===== src/rtl/dsp_sample_tx_if.sv =====
// Core-side sample stream (valid/ready) feeding dsp_sample_tx.
interface dsp_sample_tx_if #(
  parameter int unsigned SAMPLE_W = 16
);
  logic                s_valid;
  logic                s_ready;
  logic [SAMPLE_W-1:0] s_data;

  modport master (output s_valid, output s_data, input s_ready);
  modport slave  (input s_valid, input s_data, output s_ready);
endinterface


===== src/rtl/dsp_sample_tx.sv =====
// dsp_sample_tx: FIFO-buffered sample transmitter. Each 16-bit sample leaves as two
// bytes (low first) over a 4-phase strobe/ack pin handshake with an external host.
// Optional even parity on tx_par when DSP_SAMPLE_TX_PARITY_EN is defined.
module dsp_sample_tx #(
  parameter int unsigned SAMPLE_W   = 16,
  parameter int unsigned FIFO_DEPTH = 4
) (
  input  logic                        clk,
  input  logic                        rst_n,
  input  logic                        ena,
  dsp_sample_tx_if.slave              s_if,
  output logic [7:0]                  tx_data,
  output logic                        tx_strb,
  output logic                        tx_hi,
  output logic                        tx_par,
  input  logic                        host_ack,
  output logic [7:0]                  tx_oe,
  output logic [$clog2(FIFO_DEPTH):0] fifo_level
);
  localparam int unsigned BYTE_W = 8;
  localparam int unsigned PTR_W  = (FIFO_DEPTH > 1) ? $clog2(FIFO_DEPTH) : 1;
  localparam int unsigned LVL_W  = $clog2(FIFO_DEPTH) + 1;
  localparam logic [LVL_W-1:0] FULL_LVL = LVL_W'(FIFO_DEPTH);
  localparam logic [7:0]       OE_PINS  = 8'h07;

  typedef enum logic [2:0] {
    IDLE    = 3'd0,
    LOAD    = 3'd1,
    SEND_LO = 3'd2,
    WAIT_LO = 3'd3,
    SEND_HI = 3'd4,
    WAIT_HI = 3'd5
  } state_t;

  state_t              state_q, state_d;
  logic                ack_meta, ack_s;
  logic [SAMPLE_W-1:0] mem [FIFO_DEPTH];
  logic [PTR_W-1:0]    wr_ptr, rd_ptr;
  logic [LVL_W-1:0]    level_d;
  logic [SAMPLE_W-1:0] head;
  logic [BYTE_W-1:0]   hold_hi;
  logic                push, pop, has_data;
  logic [BYTE_W-1:0]   tx_data_d;
  logic                tx_strb_d, tx_hi_d;

  assign head     = mem[rd_ptr];
  assign push     = s_if.s_valid & s_if.s_ready;
  assign pop      = (state_q == LOAD);
  assign has_data = (fifo_level != '0);

  // Two-flop synchroniser for the asynchronous host acknowledge.
  always_ff @(posedge clk) begin
    if (!rst_n) begin
      ack_meta <= 1'b0;
      ack_s    <= 1'b0;
    end else begin
      ack_meta <= host_ack;
      ack_s    <= ack_meta;
    end
  end

  // FIFO storage; contents need no reset because the pointers define validity.
  always_ff @(posedge clk) begin
    if (rst_n && push) mem[wr_ptr] <= s_if.s_data;
  end

  // Occupancy after this cycle's push/pop.
  always_comb begin
    level_d = fifo_level;
    if (push && !pop)      level_d = fifo_level + LVL_W'(1);
    else if (!push && pop) level_d = fifo_level - LVL_W'(1);
  end

  // FIFO pointers, level and registered ready (looks ahead at the next level).
  always_ff @(posedge clk) begin
    if (!rst_n) begin
      wr_ptr      <= '0;
      rd_ptr      <= '0;
      fifo_level  <= '0;
      s_if.s_ready <= 1'b0;
    end else begin
      if (push) wr_ptr <= wr_ptr + PTR_W'(1);
      if (pop)  rd_ptr <= rd_ptr + PTR_W'(1);
      fifo_level   <= level_d;
      s_if.s_ready <= ena & (level_d < FULL_LVL);
    end
  end

  // FSM state register.
  always_ff @(posedge clk) begin
    if (!rst_n) state_q <= IDLE;
    else        state_q <= state_d;
  end

  // FSM next-state logic.
  always_comb begin
    state_d = state_q;
    unique case (state_q)
      IDLE:    if (has_data && ena && !ack_s) state_d = LOAD;
      LOAD:    state_d = SEND_LO;
      SEND_LO: if (ack_s) state_d = WAIT_LO;
      WAIT_LO: if (!ack_s) state_d = SEND_HI;
      SEND_HI: if (ack_s) state_d = WAIT_HI;
      WAIT_HI: if (!ack_s) state_d = (has_data && ena) ? LOAD : IDLE;
      default: state_d = IDLE;
    endcase
  end

  // Pin values for the upcoming state; tx_data only moves when a byte is launched.
  always_comb begin
    tx_data_d = tx_data;
    tx_strb_d = 1'b0;
    tx_hi_d   = tx_hi;
    unique case (state_d)
      SEND_LO: begin
        tx_strb_d = 1'b1;
        tx_hi_d   = 1'b0;
        if (state_q == LOAD) tx_data_d = head[BYTE_W-1:0];
      end
      SEND_HI: begin
        tx_strb_d = 1'b1;
        tx_hi_d   = 1'b1;
        if (state_q == WAIT_LO) tx_data_d = hold_hi;
      end
      default: ;
    endcase
  end

  // Registered pin outputs and the high-byte holding register.
  always_ff @(posedge clk) begin
    if (!rst_n) begin
      tx_data <= '0;
      tx_strb <= 1'b0;
      tx_hi   <= 1'b0;
      hold_hi <= '0;
      tx_oe   <= '0;
    end else begin
      tx_data <= tx_data_d;
      tx_strb <= tx_strb_d;
      tx_hi   <= tx_hi_d;
      tx_oe   <= OE_PINS;
      if (pop) hold_hi <= head[SAMPLE_W-1:BYTE_W];
    end
  end

`ifdef DSP_SAMPLE_TX_PARITY_EN
  // Even parity registered alongside the byte it covers.
  always_ff @(posedge clk) begin
    if (!rst_n) tx_par <= 1'b0;
    else        tx_par <= ^tx_data_d;
  end
`else
  assign tx_par = 1'b0;
`endif

endmodule


===== src/flat_wrapper.sv =====
// flat-port wrapper written by rule: the top's interface ports become plain ports
module dsp_sample_tx_flat 
#(
  parameter int unsigned SAMPLE_W   = 16,
  parameter int unsigned FIFO_DEPTH = 4
)
  (clk, rst_n, ena, tx_data, tx_strb, tx_hi, tx_par, host_ack, tx_oe, fifo_level, s_if_s_valid, s_if_s_data, s_if_s_ready);
  dsp_sample_tx_if #(.SAMPLE_W(SAMPLE_W)) s_if_i ();
  input  logic clk;
  input  logic rst_n;
  input  logic ena;
  output logic [7:0] tx_data;
  output logic tx_strb;
  output logic tx_hi;
  output logic tx_par;
  input  logic host_ack;
  output logic [7:0] tx_oe;
  output logic [$clog2(FIFO_DEPTH):0] fifo_level;
  input wire logic [$bits(s_if_i.s_valid)-1:0] s_if_s_valid;
  input wire logic [$bits(s_if_i.s_data)-1:0] s_if_s_data;
  output wire logic [$bits(s_if_i.s_ready)-1:0] s_if_s_ready;
  assign s_if_i.s_valid = s_if_s_valid;
  assign s_if_i.s_data = s_if_s_data;
  assign s_if_s_ready = s_if_i.s_ready;
  dsp_sample_tx #(.SAMPLE_W(SAMPLE_W), .FIFO_DEPTH(FIFO_DEPTH)) u_core (.clk(clk), .rst_n(rst_n), .ena(ena), .s_if(s_if_i), .tx_data(tx_data), .tx_strb(tx_strb), .tx_hi(tx_hi), .tx_par(tx_par), .host_ack(host_ack), .tx_oe(tx_oe), .fifo_level(fifo_level));
endmodule

===== config.mk =====
export PLATFORM = asap7
export DESIGN_NAME = dsp_sample_tx_flat
export DESIGN_NICKNAME = d
export VERILOG_FILES = /design/src/rtl/dsp_sample_tx_if.sv /design/src/rtl/dsp_sample_tx.sv /design/src/flat_wrapper.sv
export SDC_FILE = /design/constraint.sdc
export NUM_CORES = 1
export LEC_CHECK = 0
export BUFFER_PORTS_ARGS = -buffer_cell BUFx4_ASAP7_75t_R
export CORE_MARGIN = 3
export CORE_UTILIZATION = 30
export CORNER = BC
export DETAILED_ROUTE_END_ITERATION = 10
export SLEW_MARGIN = 25
export SYNTH_ARGS = -nofsm -noshare
export SYNTH_HDL_FRONTEND = slang
export SYNTH_SLANG_ARGS = --single-unit

===== constraint.sdc =====
# times in ps, capacitances in fF
create_clock -name clk -period 260 [get_ports clk]
set_clock_uncertainty 15 [all_clocks]
set_input_delay 39 -clock clk [delete_from_list [all_inputs] [get_ports clk]]
set_output_delay 39 -clock clk [all_outputs]
set_load 5 [all_outputs]

==> out/metrics.cfg, run 1 <==
[hold_path]
min_path_type=in2reg

[routing]
viasPerCell=6.18
num_vias=3988
wl_per_cell_um=1.84
ant_nets=0
drc=0
drt_wl_total_mm=1.19
drt_iter0_drc=106
first_pass_iters=4

[critical_path]
cpMostUsedCell=OR3x1
cpPeakStageDelay_ps=63
end_kind=flip-flop
cp_data_required_time_ps=285
worst-path-max-fanout=12
cp_num_buf_inv=1
start_kind=flip-flop
crit_chain=INVx2 > OR3x1 > AND4x1 > OR3x1 > AOI21x1
critPathTopFamily=simple AND/OR/NAND/NOR gates
crit_slowest_cell=DFFHQNx1
path_class=reg2reg
cp_data_arrival_time_ps=234

[timing]
setup_tns_ps=0
rsz0062_at_grt=false
fin_crit_ps=209
worst_slew_pin_slew_ps=73.0
finalSetupViolCount=0
final-hold-violation-count=0
fmaxAchievable_mhz=4790
slew_headroom=0.772
timing.final.crit_share=0.802
drv_slew=0

[final_layout]
fin_area_sq_um=71.7
num-fill-cells=971
syn_to_final_growth_pct=12.6
n_antenna_cell=0
drive_above_1_share=0.360
layout.cells.non_filler=645
fin_nets=555

[floorplan]
die_h_um=20.6
initial_core_util=0.306
die_x_um=20.6
core-area_sq_um=208
row_count=53
die-area_sq_um=423
ioPinCount=44

[synthesis]
yosysSeqAreaShare=0.449
yosys_warnings=1
yosysUniqueCellTypes=30
synth_area_sq_um=63.7
syn_inst=486
ys_seq_elements=98
syn_area_per_cell_sq_um=0.131

[clock_tree]
clk_pin_slew_ps=21
clk_latency_ps=49
root_buffer=BUFx4
post-cts-setup-buffers=0
hold_buffers=18
cts_made_buffers=9
clock_sinks=98
htree_levels=3
cts_resized=0
cts_tree=built
clockBufferDepth=2

[global_routing]
grt_max_degree=33
grt_use_total=0.0341
grt_pass1_wl_mm=1.87
overflow=0
first_global_vias=3752

[pwr]
total_power_uw=1370
vdd_drop_max_v=0.00457
powerDensity_mw_per_mm2=19100
power.leakage_uw=0.0465

[flow_run]
maxCapViolations=0

[run_status]
outcome=finished clean

[place]
post-dp-hpwl_um=868
dpl_cell_area_sq_um=68.4
gp_congestion=0.507
place_inst=610
numPortBuffers=37

==> area by class of cell <==
cell class / count / area [sq um] / share of cell area
clock buffer: 16 / 2.00 / 0.0278
inverter: 63 / 2.81 / 0.0392
multi-input combinational: 287 / 28.3 / 0.395
sequential: 98 / 28.6 / 0.399
tap: 106 / 3.09 / 0.0431
tie: 6 / 0.262 / 0.00366
timing repair buffer: 69 / 6.65 / 0.0927
==> metal layers <==
metal / up-vias / wire [um] / track usage
M1: 1690 / - / -
M2: 2119 / 531 / 0.0790
M3: 143 / 524 / 0.0610
M4: 32 / 88 / 0.0135
M5: 4 / 45 / 0.0132
M6: 0 / 0 / 0
M7: - / 0 / 0
==> sequential cells by signal (all words and copies together) (netlist names), named ones only <==
name / count
u_core.ack_meta: 1
u_core.mem: 64
u_core.rd_ptr: 2
u_core.state_q: 3
u_core.s_if.s_ready: 1
u_core.hold_hi: 8
u_core.tx_hi: 1
u_core.ack_s: 1
u_core.tx_oe: 1
u_core.fifo_level: 3
u_core.wr_ptr: 2
u_core.tx_data: 8
u_core.tx_strb: 1
==> path summary, 6_finish.rpt <==
kind / start / to / slack [ps] / cells after the start
setup / recovery: u_core.state_q[1]$_SDFF_PN0_ / u_core.s_if.s_ready$_SDFF_PN0_ / 51 / 5
setup reg to reg: u_core.state_q[1]$_SDFF_PN0_ / u_core.s_if.s_ready$_SDFF_PN0_ / 51 / 5
hold reg to reg: u_core.ack_meta$_SDFF_PN0_ / u_core.ack_s$_SDFF_PN0_ / 20 / 1
hold / removal: rst_n / u_core.ack_s$_SDFF_PN0_ / 3 / 3
==> where the power goes <==
| group | internal, uW | total (uW) | switching, uW |
|---|---|---|---|
| combinational | 169 | 281 | 111 |
| sequential | 668 | 716 | 47.7 |
| clock | 188 | 373 | 185 |
| total | 1030 | 1370 | 344 |
==> tightest hold or removal path, delay by kind of cell <==
family        cells  cell delay (ps)
buf+inv           2               32
simple gates      1                9
==> cell families after synthesis <==
| kind of cell | share of synthesized area |
|---|---|
| buf+inv | 0.106 |
| other cells | 0.000687 |
| flops | 0.449 |
| simple gates | 0.206 |
| xor+xnor | 0.0126 |
| compound gates | 0.227 |
==> synthesized netlist by cell type <==
master    number  area [sq um]
OAI21x1        2         0.233
XNOR2x2        4         0.642
OA21x2        20          2.04
NAND2x1       45          3.94
OR3x1         14          1.22
INVx2          2         0.117
BUFx3          6         0.525
AND2x2        10         0.875
DFFHQNx1      98          28.6
TIELOx1        1        0.0437
OR5x1          1         0.117
AND3x4         1         0.204
AOI21x1        1         0.117
AND4x1         6         0.612
OR4x2          1         0.117
AO222x2        8          1.40
AND2x4         1         0.146
INVx1         60          2.62
XOR2x2         1         0.160
AND3x1         3         0.262
AO21x1        49          4.29
NOR2x1        60          5.25
AO32x1         1         0.117
AND4x2         3         0.350
AO21x2        20          2.04
BUFx12f        1         0.262
BUFx2         17          1.24
INVx3          1        0.0729
BUFx6f        13          1.90
OA211x2       36          4.20
==> through the flow <==
stage | worst slack [ps] | hold slack, ps | util
detailed placement | 51.6 | 18.9 | 0.329
global placement | 55.4 | 18.8 | 0.329
global route | 44.5 | 0.154 | 0.345
finish | 51.4 | 3.38 | 0.345
CTS | 52.0 | 0.196 | 0.345
floorplan | 79.1 | 14.8 | -
==> cell usage in the layout (no fill, tap or decap), drive strengths merged <==
cell and n:
XNOR2 4, OR3 14, INV 63, OA21 20, OR5 1, BUF 85, AND3 4, OAI21 2
AO21 69, NOR2 60, OR4 1, TIELO 6, OA211 36, AO222 8, XOR2 1, NAND2 45
DFFHQN 98, AND2 11, AND4 9, AOI21 1, AO32 1
Power figures use the tool's default switching activity.
==> run 2: changes to the inputs <==
clock period = 190 ps   (was 260 ps; I/O delays follow)
==> out/metrics.cfg, run 2 (same netlist as run 1, synthesis figures left out) <==
[pwr]
vdd_drop_max_v=0.00487
power.leakage_uw=0.0497
powerDensity_mw_per_mm2=24900

[timing]
drv_slew=0
slew_headroom=0.864
finalSetupViolCount=0
fin_crit_ps=181
final-hold-violation-count=0
timing.final.crit_share=0.954
rsz0062_at_grt=false
setup_tns_ps=0
worst_slew_pin_slew_ps=43.4
fmaxAchievable_mhz=5510

[critical_path]
cp_data_arrival_time_ps=209
path_class=reg2reg
start_kind=flip-flop
end_kind=flip-flop
cp_data_required_time_ps=218
worst-path-max-fanout=11

[clock_tree]
cts_tree=built
cts_made_buffers=9
clock_sinks=98
clk_pin_slew_ps=23
clk_latency_ps=50
htree_levels=3
root_buffer=BUFx4
clockBufferDepth=2

[floorplan]
ioPinCount=44
initial_core_util=0.306
core-area_sq_um=208
die_h_um=20.6
row_count=53
die_x_um=20.6
die-area_sq_um=423

[global_routing]
grt_pass1_wl_mm=1.93
first_global_vias=3879
overflow=0
grt_max_degree=31
grt_use_total=0.0350

[final_layout]
syn_to_final_growth_pct=17.4
mostFrequentLayoutCell=DFFHQNx1
largest_register=u_core.mem
final_core_util=0.360
fin_nets=589
drive_above_1_share=0.400
layout_common_cells=97 x DFFHQNx1, 60 x NOR2x1, 59 x INVx1
n_antenna_cell=0
largest_reg_flops=64
largestRegisters=u_core.mem (64), u_core.hold_hi (8), u_core.tx_data (8)

[place]
gp_congestion=0.518
numPortBuffers=37
post-dp-hpwl_um=934

[routing]
first_pass_iters=3
num_vias=4085
drc=0
drt_wl_total_mm=1.22
viasPerCell=6.02
ant_nets=0
drt_iter0_drc=95
wl_per_cell_um=1.79

[run_status]
outcome=finished clean

[hold_path]
min_path_type=in2reg

[flow_run]
maxCapViolations=0

-- run 2: cell count changes in the layout (fill, tap and decap cells not counted), sizes merged --
| cell | previous run | this run |
|---|---|---|
| BUF | 85 | 114 |
| CKINVDC | 0 | 1 |
| INV | 63 | 67 |
-- run 2: timing repair --
action                                 in CTS  in global routing
endpoints found under the hold margin      68                  0
hold buffers                               38                  0
setup endpoints to repair                   0                  1
gates resized for setup                     0                  1
setup buffers                               0                  0
-- run 2: power breakdown --
group / total, uW / switching, uW / internal [uW] / leakage (uW)
registers: 977 / 63.1 / 914 / 0.0142
clock network: 479 / 293 / 186 / 0.00144
logic: 406 / 161 / 246 / 0.0340
-- run 2: per-layer routing --
metal	global-route usage	routed length (um)
M7	0	0
M6	0	0
M5	0.0138	49
M4	0.0135	91
M3	0.0624	524
M2	0.0812	551
-- run 2: critical path: stages (launching register included) --
cell and delay (ps):
DFFHQNx1 49, INVx1 20, AND3x4 25, BUFx6f 16, AND2x2 23, AO222x2 23
-- run 2: worst paths after layout --
path / start / endpoint / slack [ps] / cells past startpoint
setup / recovery: u_core.state_q[0]$_SDFF_PN0_ / u_core.tx_data[6]$_SDFFE_PN0P_ / 9 / 5
hold / removal: host_ack / u_core.ack_meta$_SDFF_PN0_ / 2 / 4
setup reg to reg: u_core.state_q[0]$_SDFF_PN0_ / u_core.tx_data[6]$_SDFFE_PN0P_ / 9 / 5
hold reg to reg: u_core.ack_meta$_SDFF_PN0_ / u_core.ack_s$_SDFF_PN0_ / 21 / 1
-- run 2: stage by stage --
stage	cells	hold WS [ps]	power (uW)	worst slack, ps	area [sq um]
after floorplan	491	4.30	1330	9.08	63.9
after global placement	625	19.5	1400	9.55	70.0
after detailed placement	625	19.0	1400	8.69	70.0
after CTS	679	1.06	1870	2.33	74.8
after global routing	679	0.186	1920	1.26	74.8
final	679	2.20	1860	8.67	74.8
-- run 2: area by class of cell --
| class | count | area [sq um] |
|---|---|---|
| tie cells | 6 | 0.262 |
| repair buffers | 103 | 9.64 |
| clock buffers | 11 | 1.27 |
| multi-input cells | 287 | 28.3 |
| fillers | 967 | 133 |
| inverters | 63 | 2.83 |
| well taps | 106 | 3.09 |
| clock inverters | 5 | 0.758 |
| flip-flops and latches | 98 | 28.6 |
==> run 3: changes to the inputs <==
CORE_UTILIZATION = 54   (was 30)
PLACE_DENSITY = 0.78   (was not set)
==> out/metrics.cfg, run 3 (same netlist as run 1, synthesis figures left out) <==
[critical_path]
critPathTopFamily=buffers and inverters
end_kind=output port
start_kind=flip-flop
worst-path-max-fanout=5
path_class=reg2out
crit_chain=INVx1 > BUFx4
cp_num_buf_inv=2
crit_slowest_cell=DFFHQNx1
cp_data_required_time_ps=147
rrSetupSlack_ps=7
cpPeakStageDelay_ps=44
cp_data_arrival_time_ps=141

[clock_tree]
clockBufferDepth=2
clk_latency_ps=50
cts_tree=built
cts_resized=0
clk_pin_slew_ps=21
root_buffer=BUFx4
htree_levels=3
cts_made_buffers=9
clock_sinks=98
post-cts-setup-buffers=0

[floorplan]
row_count=39
die-area_sq_um=284
initial_core_util=0.560
die_h_um=16.9
die_x_um=16.9
core-area_sq_um=114
ioPinCount=44

[routing]
num_vias=4192
wl_per_cell_um=1.76
ant_nets=0
viasPerCell=6.52
drt_wl_total_mm=1.13
drt_iter0_drc=115
first_pass_iters=4
drc=0

[final_layout]
largest_register=u_core.mem
n_antenna_cell=0
largestRegisters=u_core.mem (64), u_core.hold_hi (8), u_core.tx_data (8)
mostFrequentLayoutCell=DFFHQNx1
syn_to_final_growth_pct=14.9
drive_above_1_share=0.389
largest_reg_flops=64
num-fill-cells=580
layout.cells.non_filler=643
layout_common_cells=97 x DFFHQNx1, 60 x INVx1, 60 x NOR2x1
fin_nets=581
fin_area_sq_um=73.2

[pwr]
seqPwrFrac=0.510
clkPwrFrac=0.281
combPwrFrac=0.209
power.switching_uw=484
power.leakage_uw=0.0486
swShare=0.252
vdd_drop_max_v=0.0119
power.internal_uw=1440
powerDensity_mw_per_mm2=26200

[timing]
worst_slew_pin_slew_ps=62.3
setup_tns_ps=0
fmaxAchievable_mhz=5420
final-hold-violation-count=0
slew_headroom=0.805
finalSetupViolCount=0
timing.final.crit_share=0.971
setup_slack_ps=5.43
rsz0062_at_grt=false
fin_crit_ps=185
drv_slew=0

[place]
gp_congestion=0.528
dpl_worst_slack_ps=7.03
numPortBuffers=37
post-dp-hpwl_um=810
place_inst=588
dpl_cell_area_sq_um=68.2

[global_routing]
grt_pass1_wl_mm=1.83
first_global_vias=3814
grt_use_total=0.0492
grt_max_degree=33
overflow=0

[flow_run]
maxCapViolations=0

[run_status]
outcome=finished clean

[hold_path]
min_path_type=in2reg

-- run 3: metal layers --
layer	routed length, um	up-vias	share of wire	global-route usage
M2	482	2233	0.43	0.112
M7	0	-	0	0
M3	510	173	0.45	0.0896
M5	47	2	0.041	0.0188
M1	-	1742	-	-
M6	0	0	0	0
M4	93	42	0.082	0.0198
-- run 3: final timing paths --
| kind | start | to | cells past startpoint |
|---|---|---|---|
| hold reg to reg | u_core.ack_meta$_SDFF_PN0_ | u_core.ack_s$_SDFF_PN0_ | 1 |
| hold / removal | host_ack | u_core.ack_meta$_SDFF_PN0_ | 4 |
| setup / recovery | u_core.fifo_level[0]$_SDFFE_PN0P_ | fifo_level[0] | 2 |
| setup reg to reg | u_core.s_if.s_ready$_SDFF_PN0_ | u_core.mem[0][9]$_DFFE_PP_ | 6 |
-- run 3: through the flow --
step / hold WS, ps / total power, uW / util
4_1_cts: 1.81 / 1930 / 0.643
3_5_place_dp: 20.7 / 1390 / 0.599
6_report: 3.29 / 1920 / 0.643
2_1_floorplan: 4.30 / 1330 / -
5_1_grt: 1.09 / 1970 / 0.643
3_3_place_gp: 20.8 / 1390 / 0.599
-- run 3: area by class of cell --
cell class,instances,area [sq um],area share
clock buffer,14,2.01,0.0275
clock inverter,2,0.146,0.00199
inverter,63,2.81,0.0385
multi-input combinational,287,28.3,0.387
sequential,98,28.6,0.391
tap,78,2.27,0.0311
tie,6,0.262,0.00359
timing repair buffer,95,8.75,0.120
-- run 3: worst register-to-register path, stage delays in order, from the launching register on --
cell and delay [ps]:
DFFHQNx1 42, INVx3 10, AND2x4 19, AND4x2 28
BUFx6f 20, NOR2x1 29, AO21x2 19
-- run 3: power groups by stage --
stage | sequential, uW | clock, uW | combinational (uW)
6_report | 979 | 540 | 401
5_1_grt | 984 | 568 | 419
4_1_cts | 980 | 545 | 401
3_5_place_dp | 1010 | 0 | 382
3_3_place_gp | 1010 | 0 | 379
2_1_floorplan | 1010 | 0 | 327
-- run 3: timing repair --
item,CTS,global route
hold buffers,39,0
endpoints found under the setup margin,0,0
hold endpoints to repair,70,0
